[config.mk]
export PLATFORM = asap7
export DESIGN_NAME = seg_scan_ctrl
export DESIGN_NICKNAME = d
export VERILOG_FILES = /design/src/rtl/seg_scan_ctrl.sv
export SDC_FILE = /design/constraint.sdc
export NUM_CORES = 1
export LEC_CHECK = 0
export ABC_CLOCK_PERIOD_IN_PS = 590
export BUFFER_PORTS_ARGS = -buffer_cell BUFx3_ASAP7_75t_R
export CELL_PAD_IN_SITES_DETAIL_PLACEMENT = 0
export CELL_PAD_IN_SITES_GLOBAL_PLACEMENT = 1
export CORE_UTILIZATION = 51
export CORNER = TC
export DETAILED_ROUTE_END_ITERATION = 12
export GPL_TIMING_DRIVEN = 0
export HOLD_SLACK_MARGIN = 6.0
export PLACE_DENSITY = 0.88
export SYNTH_ARGS = -nofsm -noshare
export SYNTH_HDL_FRONTEND = slang
export SYNTH_SLANG_ARGS = --single-unit
[constraint.sdc]
# times in ps, capacitances in fF
create_clock -name clk -period 590 [get_ports clk]
set_clock_uncertainty 5 [all_clocks]
set_input_delay 88.5 -clock clk [delete_from_list [all_inputs] [get_ports clk]]
set_output_delay 88.5 -clock clk [all_outputs]
set_load 5 [all_outputs]
[src/rtl/seg_scan_ctrl.sv]
// Multiplexed 7-segment scan controller: registered anode/BCD strobing with blanking and frame-aligned double buffering.
// Optional leading-zero suppression when SEG_ZERO_BLANK_EN is defined.
module seg_scan_ctrl #(
  parameter int NUM_DIGITS   = 4,
  parameter int TICK_DIV     = 1000,
  parameter int BLANK_CYCLES = 2
) (
  input  logic                    clk,
  input  logic                    rst,
  input  logic                    enable,
  input  logic                    wr_valid,
  input  logic [4*NUM_DIGITS-1:0] wr_data,
  output logic                    wr_ready,
  output logic [3:0]              num,
  output logic [NUM_DIGITS-1:0]   an,
  output logic                    frame_done
);

  localparam int IW = (NUM_DIGITS > 1) ? $clog2(NUM_DIGITS) : 1;
  localparam int TW = (TICK_DIV > 1) ? $clog2(TICK_DIV) : 1;

  localparam logic [1:0] S_IDLE  = 2'd0;
  localparam logic [1:0] S_BLANK = 2'd1;
  localparam logic [1:0] S_DRIVE = 2'd2;

  localparam logic [TW-1:0] TICK_LAST = TW'(TICK_DIV - 1);
  localparam logic [TW-1:0] BLANK_N   = TW'(BLANK_CYCLES);
  localparam logic [IW-1:0] IDX_LAST  = IW'(NUM_DIGITS - 1);

  logic [1:0]              r_state;
  logic [TW-1:0]           r_tick;
  logic [IW-1:0]           r_idx;
  logic [4*NUM_DIGITS-1:0] r_disp;
  logic [4*NUM_DIGITS-1:0] r_pend;
  logic                    r_pend_vld;
  logic                    r_wr_ready;
  logic [3:0]              r_num;
  logic [NUM_DIGITS-1:0]   r_an;
  logic                    r_frame_done;

  logic [1:0]              w_state_nxt;
  logic [TW-1:0]           w_tick_nxt;
  logic [IW-1:0]           w_idx_nxt;
  logic                    w_frame;
  logic                    w_accept;
  logic                    w_commit;
  logic [4*NUM_DIGITS-1:0] w_disp_nxt;
  logic [3:0]              w_digit;
  logic [NUM_DIGITS-1:0]   w_lit;
  logic [NUM_DIGITS-1:0]   w_an_nxt;

  assign wr_ready   = r_wr_ready;
  assign num        = r_num;
  assign an         = r_an;
  assign frame_done = r_frame_done;

  // Next scan position; outputs are registered from these so they line up with the counters.
  always_comb begin
    w_state_nxt = S_IDLE;
    w_tick_nxt  = '0;
    w_idx_nxt   = '0;
    w_frame     = 1'b0;
    if (enable) begin
      if (r_state != S_IDLE) begin
        if (r_tick == TICK_LAST) begin
          w_tick_nxt = '0;
          if (r_idx == IDX_LAST) begin
            w_idx_nxt = '0;
            w_frame   = 1'b1;
          end else begin
            w_idx_nxt = r_idx + IW'(1);
          end
        end else begin
          w_tick_nxt = r_tick + TW'(1);
          w_idx_nxt  = r_idx;
        end
      end
      w_state_nxt = (w_tick_nxt < BLANK_N) ? S_BLANK : S_DRIVE;
    end
  end

  assign w_accept   = wr_valid & r_wr_ready;
  assign w_commit   = r_pend_vld & (w_frame | ~enable);
  assign w_disp_nxt = w_commit ? r_pend : r_disp;

  always_comb begin
    w_digit = '0;
    for (int k = 0; k < NUM_DIGITS; k++) begin
      if (w_idx_nxt == IW'(k)) w_digit = w_disp_nxt[4*k +: 4];
    end
  end

`ifdef SEG_ZERO_BLANK_EN
  // A digit is lit if it or any more significant digit is nonzero; digit 0 always lit.
  always_comb begin : p_lit
    logic seen;
    seen  = 1'b0;
    w_lit = '0;
    for (int k = NUM_DIGITS - 1; k >= 1; k--) begin
      seen     = seen | (w_disp_nxt[4*k +: 4] != 4'd0);
      w_lit[k] = seen;
    end
    w_lit[0] = 1'b1;
  end
`else
  assign w_lit = '1;
`endif

  always_comb begin
    w_an_nxt = '1;
    for (int k = 0; k < NUM_DIGITS; k++) begin
      if (w_state_nxt == S_DRIVE && w_idx_nxt == IW'(k) && w_lit[k]) w_an_nxt[k] = 1'b0;
    end
  end

  always_ff @(posedge clk) begin
    if (rst) begin
      r_state      <= S_IDLE;
      r_tick       <= '0;
      r_idx        <= '0;
      r_disp       <= '0;
      r_pend       <= '0;
      r_pend_vld   <= 1'b0;
      r_wr_ready   <= 1'b0;
      r_num        <= 4'd0;
      r_an         <= '1;
      r_frame_done <= 1'b0;
    end else begin
      r_state      <= w_state_nxt;
      r_tick       <= w_tick_nxt;
      r_idx        <= w_idx_nxt;
      r_disp       <= w_disp_nxt;
      r_num        <= w_digit;
      r_an         <= w_an_nxt;
      r_frame_done <= w_frame;
      if (w_accept) begin
        r_pend     <= wr_data;
        r_pend_vld <= 1'b1;
      end else if (w_commit) begin
        r_pend_vld <= 1'b0;
      end
      // Ready lags the commit by a cycle, so it reopens the cycle after the display swap.
      r_wr_ready <= w_accept ? 1'b0 : ~r_pend_vld;
    end
  end

endmodule

==> flow_summary.ini, run 1 <==
[floorplanning]
design.die.area_sq_um = 116
die-height_microns = 10.8
design.core.area_sq_um = 75.1
num_io_pins = 30
start_util_pct = 52.2
die_width_microns = 10.8
num_rows = 32

[timing]
tightestPinTransition_ps = 81.1
relSlewSlack_pct = 74.7
period_share_pct = 58.2
fin_crit_ps = 343
maxSlewViolCount = 0
worst_hold_slack_ps = 36.8
setup_viol = 0
totalNegativeSetupSlack_ps = 0
achievable-frequency_ghz = 2.91
post-route-worst-setup-slack_ps = 247
finalHoldViolCount = 0
grt_setup_unrepaired = no

[routing]
post_drt_wl_per_cell_microns = 1.69
detail_route.iter0.violations = 86
via_density_per_instance = 6.66
postRouteWirelength_microns = 683
drc = 0
drt_pre_antenna_iters = 4
num_vias = 2690
ant_nets = 0

[yosys]
synth.ff_latch_count = 57
synth-async-reset-ratio_pct = 0
synth.avg_cell_area_sq_um = 0.132
post_synth_most_frequent_cells = DFFHQNx1, INVx1, OA211x2, NAND2x1, AO21x1
post_synth_inst_count = 297
synth_top_cells_by_area = DFFHQNx1, OA211x2, NAND2x1
dominantRegCellSynth = DFFHQNx1
yosysSeqAreaShare_pct = 42.4
synthesis.nets = 317
most_numerous_cell_in_the_yosys_netlist = DFFHQNx1
post_synth_num_cell_types = 28
synthDominantCellAreaShare_pct = 42.4
post_synth_instance_area_sq_um = 39.2
library_cell_occupying_the_most_area_in_the_post_synthesis_netlist = DFFHQNx1
ys_warnings = 1

[power_and_ir_drop]
switching_share_pct = 24.2
internal_power_w = 0.000187
share_seq_of_total_power_pct = 49.3
combPwrFrac_pct = 11.5
vdd_drop_max_mv = 1.86
clock_group_share_of_total_power_pct = 39.2
pwr_density_cell_nw_per_um2 = 5450
switching_power_w = 0.0000599
total_leakage_power_nw = 42.1

[cells_and_area]
area.growth.synth_to_final_pct = 15.6
final_cell_area_excluding_filler_cells_sq_um = 45.3
final_net_count = 355
layoutNonFillerInstCount = 404
num-fill-cells = 397
final_layout_size_suffix_gt1_share_pct = 39.1
antenna_cells_inserted = 0

[run]
maxCapViolations = 0

[cts]
clkSinkCount = 57
number_of_buffers_on_the_longest_clock_path = 2
cts_made_buffers = 9
worstSkewPairLatency_ps = 62
clk_pin_slew_worst_paths_ps = 30
postCtsHoldBufs = 0
clock_tree.root_cell = BUFx2
cts_post_setup_buffers_inserted = 0
cts_repair_resize_count = 0
tritoncts = done
htree_num_levels = 3

[grt]
largest_net_degree_at_the_start_of_global_routing = 11
first_global_vias = 2512
grt_pass1_wl_microns = 1120
grt.overflow.total = 0
grt_use_total_pct = 7.84

[status]
outcome = completed

[setup_path]
worstPathRequired_ps = 633
worst_setup_path_start_kind = register
cp_max_fo = 10
arrival_ps = 387
critical_path.endpoint_type = register
worst-setup-path-type = reg -> reg

[placed_design]
post-place-cells = 388
post_placement_worst_setup_slack_ps = 250
detailed_place_hpwl_microns = 503
postPlaceCellArea_sq_um = 43.4
gp_routability_congestion = 0.559
io_buffers = 27

[hold_path]
hold_path_class = in -> reg
[path summary, 6_finish.rpt]
path / slack [ps] / cells past startpoint / start / end
setup / recovery: 247 / 8 / r_tick[1] / num[0]
hold / removal: 37 / 2 / rst / r_pend_vld
setup reg to reg: 247 / 8 / r_tick[1] / num[0]
hold reg to reg: 54 / 1 / r_pend_vld / wr_ready
[power groups by stage]
| stage | registers (W) | clock network, W | logic (W) |
|---|---|---|---|
| 6_report | 0.000122 | 0.0000969 | 0.0000284 |
| 5_1_grt | 0.000122 | 0.000101 | 0.0000297 |
| 4_1_cts | 0.000122 | 0.0000974 | 0.0000284 |
| 3_5_place_dp | 0.000127 | 0 | 0.0000282 |
| 3_3_place_gp | 0.000127 | 0 | 0.0000280 |
| 2_1_floorplan | 0.000126 | 0 | 0.0000222 |
[layout by cell type (no fill, tap or decap)]
cell type and n:
AND4x2 1, OR5x1 2, BUFx2 20, AND3x1 15, BUFx3 31, AND2x2 13, OR4x1 4, BUFx10 2
NAND3x1 4, INVx3 2, AO221x1 6, XOR2x2 2, INVx1 44, OR2x2 6, AND4x1 6, NAND2x1 26
AO33x2 4, XNOR2x2 3, NOR2x1 9, BUFx6f 2, OA211x2 35, BUFx24 1, AND5x2 1, AO21x2 1
AO21x1 24, OA31x2 4, BUFx4f 2, OR3x1 5, OAI21x1 2, DFFHQNx1 57, NOR3x1 3, OA21x2 3
[kinds of logic after synthesis]
kind of cell	share of synthesized area [%]
AOI/OAI and AO/OA	23.4
and+or+nand+nor	23.6
DFF	42.4
buffers and inverters	8.59
xor gates and xnor gates	2.05
[registers in the layout, summed over array words and instances, names as in the netlist, 2 cells and up]
register and cells:
r_disp 16, num 4, r_idx 2, r_pend 16
r_tick 10, an 4, r_state 2
[metal layers]
metal	share of wire, %	routed length [microns]	track usage (%)
M4	8.9	61	2.73
M5	3.1	21	3.21
M6	0	0	0
M2	44	302	19.3
M3	43	297	13.5
M7	0	0	0
[final cells by class]
class / count / area [sq um] / area share, %
Inverter: 44 / 1.92 / 4.25
Tap cell: 64 / 1.87 / 4.12
Clock buffer: 14 / 1.74 / 3.83
Buffer: 17 / 1.44 / 3.19
Sequential cell: 57 / 16.6 / 36.7
Timing Repair Buffer: 27 / 2.36 / 5.21
Multi-Input combinational cell: 179 / 19.2 / 42.4
Clock inverter: 2 / 0.146 / 0.322
[stage by stage]
stage	power, W	utilization [%]
2_1_floorplan	0.000149	-
3_3_place_gp	0.000155	57.8
3_5_place_dp	0.000155	57.8
4_1_cts	0.000248	60.3
5_1_grt	0.000253	60.3
6_report	0.000247	60.3
[worst max-delay path, stage by stage (launching register included)]
cell and delay, ps:
DFFHQNx1 79, NOR3x1 44, AND5x2 44, AO21x2 31
BUFx6f 23, NAND2x1 14, BUFx3 29, OA211x2 30
OA31x2 28
Note: power is estimated with default switching activity, not from simulation.
==> run 2, diff against run 1 <==
- ABC_CLOCK_PERIOD_IN_PS: 590 -> 350
- CORE_UTILIZATION: 51 -> 47
- PLACE_DENSITY: 0.88 -> 0.82
- clock period: 590 -> 350 ps (I/O delays scaled with it)
==> run 2 against run 1 <==
Compared with the run above:
- combinational power up 78%
- largest cell class unchanged
- clock power up 56%
- total power up 65%
- utilization down 3.1 points
- clock-buffer cell count down 1
- non-clock buffer count up 15
- worst hold slack worse by 23 ps
- first-iteration DRC count down 22%
==> flow_summary.ini, run 2 (synthesis gave the netlist of run 1 again) <==
[cts]
worstSkewPairLatency_ps = 63
cts_repair_resize_count = 0
tritoncts = done
number_of_buffers_on_the_longest_clock_path = 2
clk_pin_slew_worst_paths_ps = 29
clkSinkCount = 57
clock_tree.root_cell = BUFx2
htree_num_levels = 3
cts_made_buffers = 9

[setup_path]
cp_num_buf_inv = 2
path_cells = NOR3x1 -> AND5x2 -> AO21x2 -> BUFx6f -> NAND2x1 -> BUFx3 -> OA211x2 -> OA31x2
worst_setup_path_start_kind = register
crit_family = simple AND/OR/NAND/NOR gates
worst_path_largest_cell_delay_ps = 79
cp_max_fo = 10
arrival_ps = 386
cp_slowest_cell = DFFHQNx1
critical_path.endpoint_type = register
worst-setup-path-type = reg -> reg
worstPathRequired_ps = 395

[timing]
maxSlewViolCount = 0
fin_crit_ps = 341
post-route-worst-setup-slack_ps = 9.08
finalHoldViolCount = 0
tightestPinTransition_ps = 81.4
setup_viol = 0
totalNegativeSetupSlack_ps = 0
grt_setup_unrepaired = no
achievable-frequency_ghz = 2.93
relSlewSlack_pct = 74.5
period_share_pct = 97.4

[floorplanning]
design.die.area_sq_um = 124
num_rows = 33
die_width_microns = 11.1
die-height_microns = 11.1
num_io_pins = 30
start_util_pct = 48.5
design.core.area_sq_um = 80.8

[routing]
drt_pre_antenna_iters = 4
postRouteWirelength_microns = 687
num_vias = 2699
post_drt_wl_per_cell_microns = 1.63
drc = 0
ant_nets = 0
via_density_per_instance = 6.41
detail_route.iter0.violations = 67

[grt]
first_global_vias = 2374
largest_net_degree_at_the_start_of_global_routing = 11
grt_pass1_wl_microns = 1110
grt_use_total_pct = 7.07
grt.overflow.total = 0

[cells_and_area]
reg_top3 = r_disp (16), r_pend (16), r_tick (10)
num-fill-cells = 448
antenna_cells_inserted = 0
final_common_cell = DFFHQNx1
final_net_count = 370
layout.cells.most_common_list = DFFHQNx1, INVx1, BUFx2
final_layout_size_suffix_gt1_share_pct = 41.7
area.growth.synth_to_final_pct = 18.1

[placed_design]
detailed_place_hpwl_microns = 500
gp_routability_congestion = 0.543
io_buffers = 27
post_placement_worst_setup_slack_ps = 10.4

[power_and_ir_drop]
internal_power_w = 0.000304
switching_power_w = 0.000103
pwr_density_cell_nw_per_um2 = 8790
combPwrFrac_pct = 12.4
p_total_w = 0.000407
share_seq_of_total_power_pct = 50.4
switching_share_pct = 25.2
total_leakage_power_nw = 42.8
clock_group_share_of_total_power_pct = 37.2
vdd_drop_max_mv = 2.54

[run]
maxCapViolations = 0

[status]
outcome = completed

[hold_path]
hold_path_class = in -> reg
## run 2: changes by cell type in the layout (fill, tap and decap cells not counted), sizes merged
| cell | change |
|---|---|
| INV | +1 |
| BUF | +14 |
## run 2: path summary, 6_finish.rpt
kind               from   endpoint  slack, ps  cells past startpoint
max reg2reg   r_tick[1]     num[0]          9                      8
max           r_tick[1]     num[0]          9                      8
min reg2reg  r_pend_vld   wr_ready         55                      1
min          wr_data[2]  r_pend[2]         14                      2
## run 2: cell type report
class	instances	area [sq um]	share of cell area (%)
plain buffers	17	1.44	3.12
clock inverters	3	0.219	0.472
inverters	44	1.92	4.16
repair buffers	42	3.46	7.46
flip-flops and latches	57	16.6	35.9
multi-input cells	179	19.2	41.5
well taps	66	1.92	4.16
clock buffers	13	1.49	3.21
## run 2: worst reg2reg max path, stage delays in order, from the launching register on
cell	delay [ps]
DFFHQNx1	79
NOR3x1	44
AND5x2	45
AO21x2	31
BUFx6f	23
NAND2x1	15
BUFx3	29
OA211x2	31
OA31x2	28
## run 2: power by group through the flow
stage	Clock, W	Sequential (W)	Combinational, W
after floorplan	0	0.000213	0.0000374
after global placement	0	0.000214	0.0000475
after detailed placement	0	0.000214	0.0000475
after CTS	0.000153	0.000205	0.0000479
after global routing	0.000160	0.000205	0.0000530
final	0.000151	0.000205	0.0000506
## run 2: per-layer routing
layer	track usage [%]	wire, microns
M5	2.85	24
M4	2.91	52
M2	17.7	320
M7	0	0
M3	11.5	289
M6	0	0
## run 2: repair_timing
action	in CTS	in global routing
setup buffers	0	0
hold endpoints to repair	1	14
hold buffers	1	14
## run 2: through the flow
step           std cells  utilization (%)  hold WS, ps  cell area, sq um
2_1_floorplan        297                -         44.7              39.2
3_3_place_gp         390             53.8         54.9              43.5
3_5_place_dp         390             53.8         56.3              43.5
4_1_cts              407             56.0         8.94              45.3
5_1_grt              421             57.3         6.29              46.3
6_report             421             57.3         13.6              46.3
==> run 3, diff against run 2 <==
- ABC_CLOCK_PERIOD_IN_PS: 350 -> 300
- CORE_UTILIZATION: 47 -> 42
- PLACE_DENSITY: 0.82 -> 0.78
- clock period: 350 -> 300 ps (I/O delays scaled with it)
==> run 3 against run 2 <==
Compared with the run above:
- the flow now finishes with violations (negative setup slack)
- setup slack got worse by 21 ps
- die area grew 9.7%
- non-clock buffer count increased by 28
- design area grew 6.0%
- highest routed layer unchanged
- critical endpoint is now an[3]
- global-route usage fell by 0.13 points
- fmax rose by 9.4%
==> flow_summary.ini, run 3 (synthesis gave the netlist of run 1 again) <==
[status]
outcome = complete, but fails checks
failed_checks = negative setup slack

[placed_design]
detailed_place_hpwl_microns = 505
gp_routability_congestion = 0.518
io_buffers = 27
postPlaceCellArea_sq_um = 43.8
post-place-cells = 394

[cells_and_area]
fin_util_pct = 54.0
final_layout_size_suffix_gt1_share_pct = 47.6
reg_top3 = r_disp (16), r_pend (16), r_tick (10)
layoutNonFillerInstCount = 452
antenna_cells_inserted = 0
final_cell_area_excluding_filler_cells_sq_um = 49.1
final_net_count = 398
layout.cells.most_common_list = DFFHQNx1, BUFx3, INVx1
area.growth.synth_to_final_pct = 25.2
final_common_cell = DFFHQNx1

[routing]
drc = 0
num_vias = 2836
detail_route.iter0.violations = 81
drt_pre_antenna_iters = 3
post_drt_wl_per_cell_microns = 1.66
postRouteWirelength_microns = 749
ant_nets = 0
via_density_per_instance = 6.27

[timing]
fin_crit_ps = 312
setup_viol = 10
period_share_pct = 104
grt_setup_unrepaired = yes
post-route-worst-setup-slack_ps = -11.6
tightestPinTransition_ps = 81.9
relSlewSlack_pct = 74.4
achievable-frequency_ghz = 3.21
finalHoldViolCount = 0
maxSlewViolCount = 0

[floorplanning]
die_width_microns = 11.7
design.core.area_sq_um = 90.8
start_util_pct = 43.2
num_rows = 35
design.die.area_sq_um = 136
num_io_pins = 30
die-height_microns = 11.7

[setup_path]
critical_path.endpoint_type = register
worstPathRequired_ps = 354
worst-setup-path-type = reg -> reg
worst_setup_path_start_kind = register
cp_max_fo = 6
r2r_cells = 6
r2r_slack_ps = -12
arrival_ps = 365

[cts]
clkSinkCount = 57
tritoncts = done
clk_pin_slew_worst_paths_ps = 30
number_of_buffers_on_the_longest_clock_path = 2
clock_tree.root_cell = BUFx2
worstSkewPairLatency_ps = 62
cts_made_buffers = 9
htree_num_levels = 3

[power_and_ir_drop]
total_leakage_power_nw = 48.7
pwr_density_cell_nw_per_um2 = 9210
vdd_drop_max_mv = 2.05

[hold_path]
hold_path_class = in -> reg
hold-path-cell-count = 3

[grt]
grt_use_total_pct = 6.95
grt.overflow.total = 0
grt_pass1_wl_microns = 1220
first_global_vias = 2677
largest_net_degree_at_the_start_of_global_routing = 11

[run]
maxCapViolations = 0
[run 3: cell types whose count changed in the layout (fill, tap and decap cells not counted), sizes merged]
cell	delta
BUF	+29
INV	-2
[run 3: power by group]
group,internal [W],switching [W]
logic,0.0000318,0.0000299
clock network,0.0000691,0.0000815
registers,0.000235,0.00000410
[run 3: path summary, 6_finish.rpt]
kind,startpoint,endpoint
hold reg to reg,r_pend_vld,wr_ready
setup / recovery,r_tick[1],an[3]
setup reg to reg,r_tick[1],an[3]
hold / removal,wr_data[6],r_pend[6]
[run 3: timing repair]
| action | CTS | global route |
|---|---|---|
| hold buffers | 17 | 1 |
| pin swaps | 12 | 7 |
| gates cloned | 0 | 2 |
| setup endpoints to repair | 22 | 14 |
| setup buffers | 19 | 4 |
| endpoints found under the hold margin | 19 | 1 |
| resized for setup | 9 | 5 |
[run 3: routing by layer]
| layer | routed length, microns | GRT usage [%] | vias up | part of all wire [%] |
|---|---|---|---|---|
| M6 | 0 | 0 | 0 | 0 |
| M4 | 64 | 2.87 | 16 | 8.5 |
| M7 | 0 | 0 | - | 0 |
| M5 | 16 | 2.23 | 0 | 2.1 |
| M3 | 347 | 12.7 | 124 | 46 |
| M2 | 321 | 16.3 | 1503 | 43 |
| M1 | - | - | 1193 | - |
[run 3: per-stage QoR]
stage | power, W | setup TNS (ps) | hold slack [ps] | setup slack (ps)
after detailed placement | 0.000305 | -325 | 57.5 | -26.2
final | 0.000452 | -83.4 | 20.9 | -11.6
after CTS | 0.000451 | -77.1 | 7.32 | -10.6
after global routing | 0.000463 | -168 | 14.1 | -19.9
after global placement | 0.000305 | -316 | 56.9 | -25.3
after floorplan | 0.000293 | -14.7 | 37.2 | -3.93
[run 3: cell type report]
class	instances	area [sq um]
repair buffers	70	5.92
clock buffers	14	1.33
multi-input cells	179	19.5
inverters	44	1.92
clock inverters	1	0.0729
fillers	482	41.8
plain buffers	17	1.63
well taps	70	2.04
flip-flops and latches	57	16.7
[run 3: critical path, stage by stage, from the launching register on]
cell and delay [ps]:
DFFHQNx2 78, OR5x1 68, AND2x2 29, OR4x1 37
OA211x2 41, AND4x2 26, OR2x2 25
